File: src/rtl/mcu_rst_pkg.sv
// Shared types and constants for the MCU reset sequencer.
// The reset-cause register is built only when MCU_RST_CAUSE_EN is defined.
package mcu_rst_pkg;

    typedef enum logic [1:0] {
        IDLE    = 2'd0,
        CPU_RST = 2'd1,
        SYS_RST = 2'd2,
        HOLDOFF = 2'd3
    } rst_state_e;

    localparam int CAUSE_POR = 0;
    localparam int CAUSE_CPU = 1;
    localparam int CAUSE_SYS = 2;
    localparam int CAUSE_WDT = 3;

    function automatic int max_int(input int a, input int b);
        return (a > b) ? a : b;
    endfunction

    // Output pattern {pad_cpu_rst_b, pad_had_rst_b, sys_resetn, rst_busy} while in state s
    function automatic logic [3:0] rst_outs(input rst_state_e s);
        logic [3:0] o;
        case (s)
            IDLE:    o = 4'b1110;
            CPU_RST: o = 4'b0111;
            SYS_RST: o = 4'b0001;
            HOLDOFF: o = 4'b1111;
            default: o = 4'b0001;
        endcase
        return o;
    endfunction

endpackage

File: src/rtl/mcu_rst_filt.sv
// Request glitch filter: qualifies a level request after FILT_CYC consecutive high samples.
module mcu_rst_filt
    import mcu_rst_pkg::*;
#(
    parameter int FILT_CYC = 2
) (
    input  logic sys_clk,
    input  logic sys_rst,
    input  logic req,
    output logic qual
);

    localparam int FW = $clog2(FILT_CYC + 1);
    localparam logic [FW-1:0] CNT_SAT  = FW'(FILT_CYC);
    localparam logic [FW-1:0] CNT_LAST = FW'(FILT_CYC - 1);

    logic [FW-1:0] cnt_r;

    // Saturating run-length counter of consecutive high samples
    always_ff @(posedge sys_clk) begin
        if (sys_rst) begin
            cnt_r <= {FW{1'b0}};
        end else if (req) begin
            if (cnt_r != CNT_SAT) begin
                cnt_r <= cnt_r + FW'(1);
            end else begin
                cnt_r <= cnt_r;
            end
        end else begin
            cnt_r <= {FW{1'b0}};
        end
    end

    // Qualified on the edge that brings the run to FILT_CYC, and for as long as it stays high
    assign qual = req && (cnt_r >= CNT_LAST);

endmodule

File: src/rtl/mcu_rst_ctrl.sv
// Reset request sequencer for the C902 core/HAD reset pads.
// Define MCU_RST_CAUSE_EN to build the sticky rst_cause register; otherwise rst_cause reads 4'b0000.
module mcu_rst_ctrl
    import mcu_rst_pkg::*;
#(
    parameter int FILT_CYC    = 2,
    parameter int PULSE_CYC   = 8,
    parameter int HOLDOFF_CYC = 4
) (
    input  logic       sys_clk,
    input  logic       sys_rst,
    input  logic [1:0] cpu_pad_soft_rst,
    input  logic       wdt_rst_req,
    input  logic       rst_cause_clr,
    output logic       pad_cpu_rst_b,
    output logic       pad_had_rst_b,
    output logic       sys_resetn,
    output logic       rst_busy,
    output logic [3:0] rst_cause
);

    localparam int CNT_W = $clog2(max_int(PULSE_CYC, HOLDOFF_CYC) + 1);
    localparam logic [CNT_W-1:0] CNT_ZERO   = {CNT_W{1'b0}};
    localparam logic [CNT_W-1:0] PULSE_LAST = CNT_W'(PULSE_CYC - 1);
    localparam logic [CNT_W-1:0] HOLD_LAST  = CNT_W'(HOLDOFF_CYC - 1);

    logic             cpu_acc_s;
    logic             sys_acc_s;
    logic             wdt_acc_s;
    logic             sys_any_s;
    rst_state_e       state_r;
    logic [CNT_W-1:0] cnt_r;

    mcu_rst_filt #(.FILT_CYC(FILT_CYC)) u_filt_cpu (
        .sys_clk (sys_clk),
        .sys_rst (sys_rst),
        .req     (cpu_pad_soft_rst[0]),
        .qual    (cpu_acc_s)
    );

    mcu_rst_filt #(.FILT_CYC(FILT_CYC)) u_filt_sys (
        .sys_clk (sys_clk),
        .sys_rst (sys_rst),
        .req     (cpu_pad_soft_rst[1]),
        .qual    (sys_acc_s)
    );

    mcu_rst_filt #(.FILT_CYC(FILT_CYC)) u_filt_wdt (
        .sys_clk (sys_clk),
        .sys_rst (sys_rst),
        .req     (wdt_rst_req),
        .qual    (wdt_acc_s)
    );

    assign sys_any_s = sys_acc_s | wdt_acc_s;

    // Sequencer FSM; pad outputs are registered from the state being entered
    always_ff @(posedge sys_clk) begin
        if (sys_rst) begin
            state_r <= SYS_RST;
            cnt_r   <= CNT_ZERO;
            {pad_cpu_rst_b, pad_had_rst_b, sys_resetn, rst_busy} <= rst_outs(SYS_RST);
        end else begin
            case (state_r)
                IDLE: begin
                    cnt_r <= CNT_ZERO;
                    if (sys_any_s) begin
                        state_r <= SYS_RST;
                        {pad_cpu_rst_b, pad_had_rst_b, sys_resetn, rst_busy} <= rst_outs(SYS_RST);
                    end else if (cpu_acc_s) begin
                        state_r <= CPU_RST;
                        {pad_cpu_rst_b, pad_had_rst_b, sys_resetn, rst_busy} <= rst_outs(CPU_RST);
                    end else begin
                        state_r <= IDLE;
                        {pad_cpu_rst_b, pad_had_rst_b, sys_resetn, rst_busy} <= rst_outs(IDLE);
                    end
                end
                CPU_RST: begin
                    if (sys_any_s) begin
                        state_r <= SYS_RST;
                        cnt_r   <= CNT_ZERO;
                        {pad_cpu_rst_b, pad_had_rst_b, sys_resetn, rst_busy} <= rst_outs(SYS_RST);
                    end else if (cnt_r == PULSE_LAST) begin
                        state_r <= HOLDOFF;
                        cnt_r   <= CNT_ZERO;
                        {pad_cpu_rst_b, pad_had_rst_b, sys_resetn, rst_busy} <= rst_outs(HOLDOFF);
                    end else begin
                        state_r <= CPU_RST;
                        cnt_r   <= cnt_r + CNT_W'(1);
                        {pad_cpu_rst_b, pad_had_rst_b, sys_resetn, rst_busy} <= rst_outs(CPU_RST);
                    end
                end
                SYS_RST: begin
                    if (cnt_r == PULSE_LAST) begin
                        state_r <= HOLDOFF;
                        cnt_r   <= CNT_ZERO;
                        {pad_cpu_rst_b, pad_had_rst_b, sys_resetn, rst_busy} <= rst_outs(HOLDOFF);
                    end else begin
                        state_r <= SYS_RST;
                        cnt_r   <= cnt_r + CNT_W'(1);
                        {pad_cpu_rst_b, pad_had_rst_b, sys_resetn, rst_busy} <= rst_outs(SYS_RST);
                    end
                end
                HOLDOFF: begin
                    if (cnt_r == HOLD_LAST) begin
                        state_r <= IDLE;
                        cnt_r   <= CNT_ZERO;
                        {pad_cpu_rst_b, pad_had_rst_b, sys_resetn, rst_busy} <= rst_outs(IDLE);
                    end else begin
                        state_r <= HOLDOFF;
                        cnt_r   <= cnt_r + CNT_W'(1);
                        {pad_cpu_rst_b, pad_had_rst_b, sys_resetn, rst_busy} <= rst_outs(HOLDOFF);
                    end
                end
                default: begin
                    state_r <= SYS_RST;
                    cnt_r   <= CNT_ZERO;
                    {pad_cpu_rst_b, pad_had_rst_b, sys_resetn, rst_busy} <= rst_outs(SYS_RST);
                end
            endcase
        end
    end

`ifdef MCU_RST_CAUSE_EN
    logic [3:0] cause_r;
    logic [3:0] cause_set_s;

    // Cause bits raised by the transition taken this cycle; cpu only counts when it wins
    always_comb begin
        cause_set_s = 4'b0000;
        if ((state_r == IDLE) || (state_r == CPU_RST)) begin
            if (sys_any_s) begin
                cause_set_s[CAUSE_SYS] = sys_acc_s;
                cause_set_s[CAUSE_WDT] = wdt_acc_s;
            end else if (state_r == IDLE) begin
                cause_set_s[CAUSE_CPU] = cpu_acc_s;
            end else begin
                cause_set_s = 4'b0000;
            end
        end else begin
            cause_set_s = 4'b0000;
        end
    end

    // Sticky cause flags; a same-cycle set beats the clear
    always_ff @(posedge sys_clk) begin
        if (sys_rst) begin
            cause_r <= 4'b0001;
        end else if (rst_cause_clr) begin
            cause_r <= cause_set_s;
        end else begin
            cause_r <= cause_r | cause_set_s;
        end
    end

    assign rst_cause = cause_r;
`else
    logic unused_cause_clr_s;

    assign unused_cause_clr_s = rst_cause_clr;
    assign rst_cause          = 4'b0000;
`endif

endmodule

File: config.mk
export PLATFORM = asap7
export DESIGN_NAME = mcu_rst_ctrl
export DESIGN_NICKNAME = d
export VERILOG_FILES = /design/src/rtl/mcu_rst_pkg.sv /design/src/rtl/mcu_rst_filt.sv /design/src/rtl/mcu_rst_ctrl.sv
export SDC_FILE = /design/constraint.sdc
export NUM_CORES = 1
export LEC_CHECK = 0
export BUFFER_PORTS_ARGS = -buffer_cell BUFx2_ASAP7_75t_R
export CORE_MARGIN = 0.75
export CORE_UTILIZATION = 50
export CORNER = WC
export DETAILED_ROUTE_END_ITERATION = 12
export PLACE_DENSITY = 0.75
export SLEW_MARGIN = 10
export SYNTH_ARGS = -nofsm -noshare
export SYNTH_HDL_FRONTEND = slang
export SYNTH_SLANG_ARGS = --single-unit
File: constraint.sdc
# times in ps, capacitances in fF
create_clock -name sys_clk -period 380 [get_ports sys_clk]
set_input_delay 38 -clock sys_clk [delete_from_list [all_inputs] [get_ports sys_clk]]
set_output_delay 38 -clock sys_clk [all_outputs]
set_load 10 [all_outputs]
==> results of run 1 <==
==> synth_stat cells <==
cell type and number:
DFFHQNx1 15, INVx1 8, AND3x1 7, BUFx2 6, AO21x1 5, NAND2x1 5
AOI21x1 4, XOR2x2 4, AND4x1 3, AO21x2 2, NOR2x1 2, OR2x2 2
OR5x1 2, AO221x1 1, AO22x1 1, BUFx6f 1, OA221x2 1, OA222x2 1
OA22x2 1, OAI21x1 1, OR2x6 1, OR3x1 1, OR4x1 1, OR5x2 1
TIELOx1 1, XNOR2x2 1
==> timing repair <==
item / in CTS / in global routing
gates resized for setup: 0 / 0
endpoints found under the hold margin: 6 / 1
hold buffers: 3 / 1
==> per-layer routing <==
| metal | share of wire (%) | routed length, um |
|---|---|---|
| M2 | 42 | 62 |
| M3 | 46 | 69 |
| M4 | 6.0 | 9 |
| M5 | 5.4 | 8 |
| M6 | 0 | 0 |
| M7 | 0 | 0 |
==> critical path, stage by stage, from the launching register on <==
cell and delay, ps:
DFFHQNx1 124, OR2x6 61, OR5x2 88, AOI21x1 19
==> state kept, by name, indices dropped and copies added (netlist names) <==
signal / cells
state_r: 2
cnt_r: 4
pad_cpu_rst_b: 1
u_filt_sys.cnt_r: 2
sys_resetn: 1
rst_busy: 1
u_filt_wdt.cnt_r: 2
u_filt_cpu.cnt_r: 2
==> power groups by stage <==
stage	logic, mW	registers [mW]	clock network [mW]
after CTS	0.0125	0.0416	0.0273
after global routing	0.0132	0.0418	0.0284
after floorplan	0.0114	0.0427	0
final	0.0126	0.0416	0.0269
after global placement	0.0120	0.0430	0
after detailed placement	0.0121	0.0431	0
==> worst paths after layout <==
kind / slack [ps] / end / start / cells past startpoint
worst min-delay path: 21 / pad_cpu_rst_b / sys_rst / 3
worst min register to register: 93 / u_filt_cpu.cnt_r[0] / u_filt_cpu.cnt_r[1] / 1
worst max register to register: 71 / cnt_r[3] / state_r[0] / 3
worst max-delay path: 71 / cnt_r[3] / state_r[0] / 3
==> logic make-up (layout without fill, tap and decap cells) <==
family                    Yosys count  count (layout)  synth area share [%]
AOI/OAI and AO/OA                  17              17                  19.3
xor gates and xnor gates            5               5                  7.53
buffers and inverters              15              24                  8.77
DFF                                15              15                  41.1
other                               1               4                 0.411
and+or+nand+nor                    25              25                  22.9
==> through the flow <==
step / utilization, % / hold WS [ps] / area (um^2)
floorplan: - / 40.9 / 10.8
global placement: 59.0 / 73.8 / 11.7
detailed placement: 59.0 / 75.5 / 11.7
CTS: 62.3 / 0.944 / 12.3
global route: 62.6 / 19.4 / 12.4
finish: 62.6 / 21.1 / 12.4
==> layout make-up <==
type                       instances  share of cell area [%]
tap                               32                    7.51
sequential                        15                    35.2
clock buffer                       4                    3.40
tie                                4                    1.41
inverter                           8                    2.82
timing repair buffer              12                    7.04
multi-input combinational         47                    42.6
==> key figures, run 1 <==
Status
  • Status: finished, final reports clean

STA
  • Final min period: 309 ps
  • Final setup margin: 71.3 ps
  • Worst slew pin tran: 107 ps
  • TNS Setup: 0 ps
  • Final Skew: 6.35 ps
  • Hold Violations, Final: 0
  • Period Utilization, post-route: 81.2%
  • Worst slew margin: 66.7%
  • Max Fclk: 3.24 GHz
  • RSZ-0062 raised after global routing: no
  • Final-report max-slew violation count: 0
  • Number of setup violations in the final report: 0

Pwr
  • Power share of the clock group: 33.1%
  • Flop pwr share: 51.3%
  • Leakage power total: 143 nW
  • Peak supply drop: 2.01 mV
  • Design Power: 0.0811 mW
  • Combinational share of power: 15.6%
  • PwrDens: 6530 nW/um^2
  • Net Sw Frac: 26.2%
  • Sw power: 0.0212 mW
  • Pint: 0.0597 mW

Final layout
  • Share of cells above drive strength 1: 33.3%
  • Antenna diodes: 0
  • Area grow syn2layout: 16.7%
  • Multi-input gate area: 5.29 um^2
  • Final #Nets: 97
  • Register Area: 4.37 um^2
  • Fin cells: 122
  • Commonest cells after routing, fill and taps aside: BUFx2 (15), DFFHQNx1 (15), INVx1 (8)
  • Fill count: 112

CTS
  • Clk sinks: 15
  • Clk root buf: BUFx2
  • Clock buffer depth: 2
  • Clock Latency Late Sink: 65 ps
  • Post-CTS Setup Inserts: 0
  • Cts bufs inserted: 3
  • CTS tree: done
  • CTS HTree Levels: 1
  • Clock-pin slew on the worst setup and hold paths: 45 ps

Synthesis
  • Sequential area share after synthesis: 41.1%
  • Distinct cells, synth: 26
  • Post-synthesis register bit count: 15
  • Ranking of synthesized cells by area: DFFHQNx1 (41%), XOR2x2 (6.0%), AND3x1 (5.8%)
  • Synth warn: 1
  • Synth Instances: 78
  • Mapped Area: 10.6 um^2
  • Area leader, netlist: DFFHQNx1
  • Top-area cell type share of the netlist area: 41.1%
  • Avg Inst Size Synth: 0.136 um^2

Floorplanning
  • Io pins: 14
  • Core area: 19.8 um^2
  • Rows: 16
  • Die Wd: 6.11 um
  • Initial core utilization: 53.7%
  • Die Ht: 6.11 um
  • Die area: 37.4 um^2

Global route
  • Vias in the first global route: 663
  • Largest net degree at the start of global routing: 10
  • First-pass GRT wire length: 257 um
  • M2 usage in global routing: 12.1%
  • Layer with the highest usage: M2
  • Total Routing Usage GR: 5.70%
  • Global route overflow: 0
  • M3 usage: 10.8%
  • Routing usage on M4: 2.03%

Placement
  • DP Wirelength: 118 um
  • Cell count after placement: 114
  • RD Place Congestion: 0.470
  • PortBufs: 8
  • Pre-CTS setup slack: 72.0 ps

Routing
  • Final wirelength: 149 um
  • Routed length per instance: 1.22 um
  • Drt first pass iters: 2
  • Iter 0 DRT Violations: 20
  • Post-route DRC: 0
  • Vias per inst: 5.53
  • Antenna Nets Post-Route: 0
  • Via count: 675

Setup path
  • Critical path type: reg2reg
  • Critical Path RT: 427 ps
  • Worst Path Arrival: 355 ps
  • Critical Path Fanout Max: 8
  • Crit end category: flip-flop
  • Critical path launch point type: flip-flop

Worst hold path
  • Type of the most critical hold path: in2reg

Job
  • Max-cap check violation count: 0
No activity file was read; power rests on OpenSTA's default activity.
==> run 2, diff against run 1 <==
Clock period 380 ps to 287 ps, I/O delays scaled along.
==> run 2 against run 1 <==
  * Clock skew shrank 1.1 ps
  * First-iteration DRC count rose by 45%
  * Clock power down 3%
  * Critical path type unchanged
  * Highest routed layer unchanged
==> key figures, run 2 (same netlist as run 1, synthesis figures left out) <==
Final layout
  • Share of cells above drive strength 1: 42.0% (was 33.3%)
  • Final core utilization: 66.3% (was 62.6%)
  • Multi-input gate area: 5.29 um^2 (unchanged)
  • Fin cells: 132 (was 122)
  • Fill count: 111 (was 112)
  • Commonest cells after routing, fill and taps aside: BUFx2 (24), DFFHQNx1 (15), AND3x1 (7) (was BUFx2 (15), DFFHQNx1 (15), INVx1 (8))
  • Max reg flops: 4 (unchanged)
  • Final #Nets: 107 (was 97)
  • Area grow syn2layout: 23.4% (was 16.7%)
  • Commonest non-fill, non-tap cell in the layout: BUFx2
  • Register Area: 4.37 um^2 (unchanged)
  • Antenna diodes: 0 (unchanged)
  • Top reg by flops: cnt_r (unchanged)

Placement
  • RD Place Congestion: 0.470 (about the same)
  • DP Wirelength: 126 um (was 118 um)
  • PortBufs: 8 (unchanged)
  • Cell count after placement: 124 (was 114)

Routing
  • Drt first pass iters: 3 (was 2)
  • Post-route DRC: 0 (unchanged)
  • Routed length per instance: 1.23 um (was 1.22 um)
  • Vias per inst: 5.64 (was 5.53)
  • Final wirelength: 163 um (was 149 um)
  • Via count: 745 (was 675)
  • Iter 0 DRT Violations: 29 (was 20)
  • Antenna Nets Post-Route: 0 (unchanged)

CTS
  • CTS tree: done (unchanged)
  • Post-CTS Setup Inserts: 0 (unchanged)
  • Clk root buf: BUFx2 (unchanged)
  • Clk sinks: 15 (unchanged)
  • Cts bufs inserted: 3 (unchanged)
  • Clock Latency Late Sink: 64 ps (was 65 ps)
  • CTS HTree Levels: 1 (unchanged)
  • Clock-pin slew on the worst setup and hold paths: 41 ps (was 45 ps)
  • Clock buffer depth: 2 (unchanged)

STA
  • Hold Slack: 4.34 ps (was 21.1 ps)
  • Worst slew pin tran: 82.9 ps (was 107 ps)
  • Period Utilization, post-route: 99.6% (was 81.2%)
  • Final min period: 286 ps (was 309 ps)
  • Hold Violations, Final: 0 (unchanged)
  • Number of setup violations in the final report: 0 (unchanged)
  • Worst slew margin: 74.1% (was 66.7%)
  • Final-report max-slew violation count: 0 (unchanged)
  • RSZ-0062 raised after global routing: yes (was no)
  • Max Fclk: 3.50 GHz (was 3.24 GHz)
  • Final Skew: 5.26 ps (was 6.35 ps)

Worst hold path
  • Hold Path Origin: sys_rst (unchanged)
  • Type of the most critical hold path: in2reg (unchanged)

Setup path
  • Critical Path Fanout Max: 6 (was 8)
  • Worst Path Arrival: 329 ps (was 355 ps)
  • Crit end category: flip-flop (unchanged)
  • Reg-to-reg startpoint: cnt_r[0] (was state_r[0])
  • Worst setup startpoint: cnt_r[0] (was state_r[0])
  • Critical path type: reg2reg (unchanged)
  • Critical Path RT: 330 ps (was 427 ps)
  • Critical path launch point type: flip-flop (unchanged)

Pwr
  • Peak supply drop: 3.73 mV (was 2.01 mV)
  • PwrDens: 7580 nW/um^2 (was 6530 nW/um^2)
  • Leakage power total: 160 nW (was 143 nW)
  • Design Power: 0.0996 mW (was 0.0811 mW)

Global route
  • Vias in the first global route: 703 (was 663)
  • Global route overflow: 0 (unchanged)
  • Total Routing Usage GR: 6.52% (was 5.70%)
  • Largest net degree at the start of global routing: 9 (was 10)
  • First-pass GRT wire length: 290 um (was 257 um)

Floorplanning
  • Die Ht: 6.11 um (unchanged)
  • Core area: 19.8 um^2 (unchanged)
  • Initial core utilization: 53.7% (unchanged)
  • Die area: 37.4 um^2 (unchanged)
  • Rows: 16 (unchanged)
  • Die Wd: 6.11 um (unchanged)
  • Io pins: 14 (unchanged)

Job
  • Max-cap check violation count: 0 (unchanged)

Status
  • Status: finished, final reports clean (unchanged)
run 2: cell types whose count changed in the layout (fill, tap and decap cells not counted), sizes merged:
cell	delta
BUF	+10
run 2: through the flow:
step                      cell area (um^2)  setup WS [ps]  TNS (ps)
after global routing                  13.1          -5.56     -7.40
after floorplan                       10.8          -2.47     -5.83
after detailed placement              12.5           3.80         0
after global placement                12.5           6.19         0
final                                 13.1           1.16         0
after CTS                             13.1         -0.199    -0.199
run 2: cell type report:
class	count	area share (%)
repair buffers	22	12.9
tie cells	4	1.33
clock buffers	4	2.22
inverters	8	2.89
well taps	32	7.10
flip-flops and latches	15	33.3
multi-input cells	47	40.3
run 2: per-layer routing:
layer | track usage [%] | share of wire, % | up-vias | routed length (um)
M6 | 0 | 0 | 0 | 0
M1 | - | - | 308 | -
M2 | 13.3 | 37 | 392 | 60
M5 | 3.72 | 6.1 | 0 | 10
M3 | 12.6 | 48 | 34 | 78
M7 | 0 | 0 | - | 0
M4 | 2.51 | 8.0 | 11 | 13
run 2: path summary, 6_finish.rpt:
| check | end | slack [ps] | cells past startpoint |
|---|---|---|---|
| max | pad_cpu_rst_b | 1 | 3 |
| min | state_r[1] | 4 | 2 |
| max reg2reg | pad_cpu_rst_b | 1 | 3 |
| min reg2reg | u_filt_cpu.cnt_r[0] | 99 | 1 |
run 2: worst max-delay path, stage by stage (launching register included):
cell      delay [ps]
DFFHQNx1         110
OR4x1             75
OA221x2           60
AOI21x1           20
run 2: where the power goes:
part	switching, mW	internal [mW]
clock network	0.0150	0.0110
registers	0.00264	0.0519
logic	0.0102	0.00869
total	0.0279	0.0716
run 2: what timing repair did:
action                                  in CTS  in global routing
pin swaps                                    2                  1
endpoints found under the hold margin        9                  0
hold buffers                                 4                  0
gates resized for setup                      1                  2
endpoints found under the setup margin       1                  4
cloned                                       0                  0
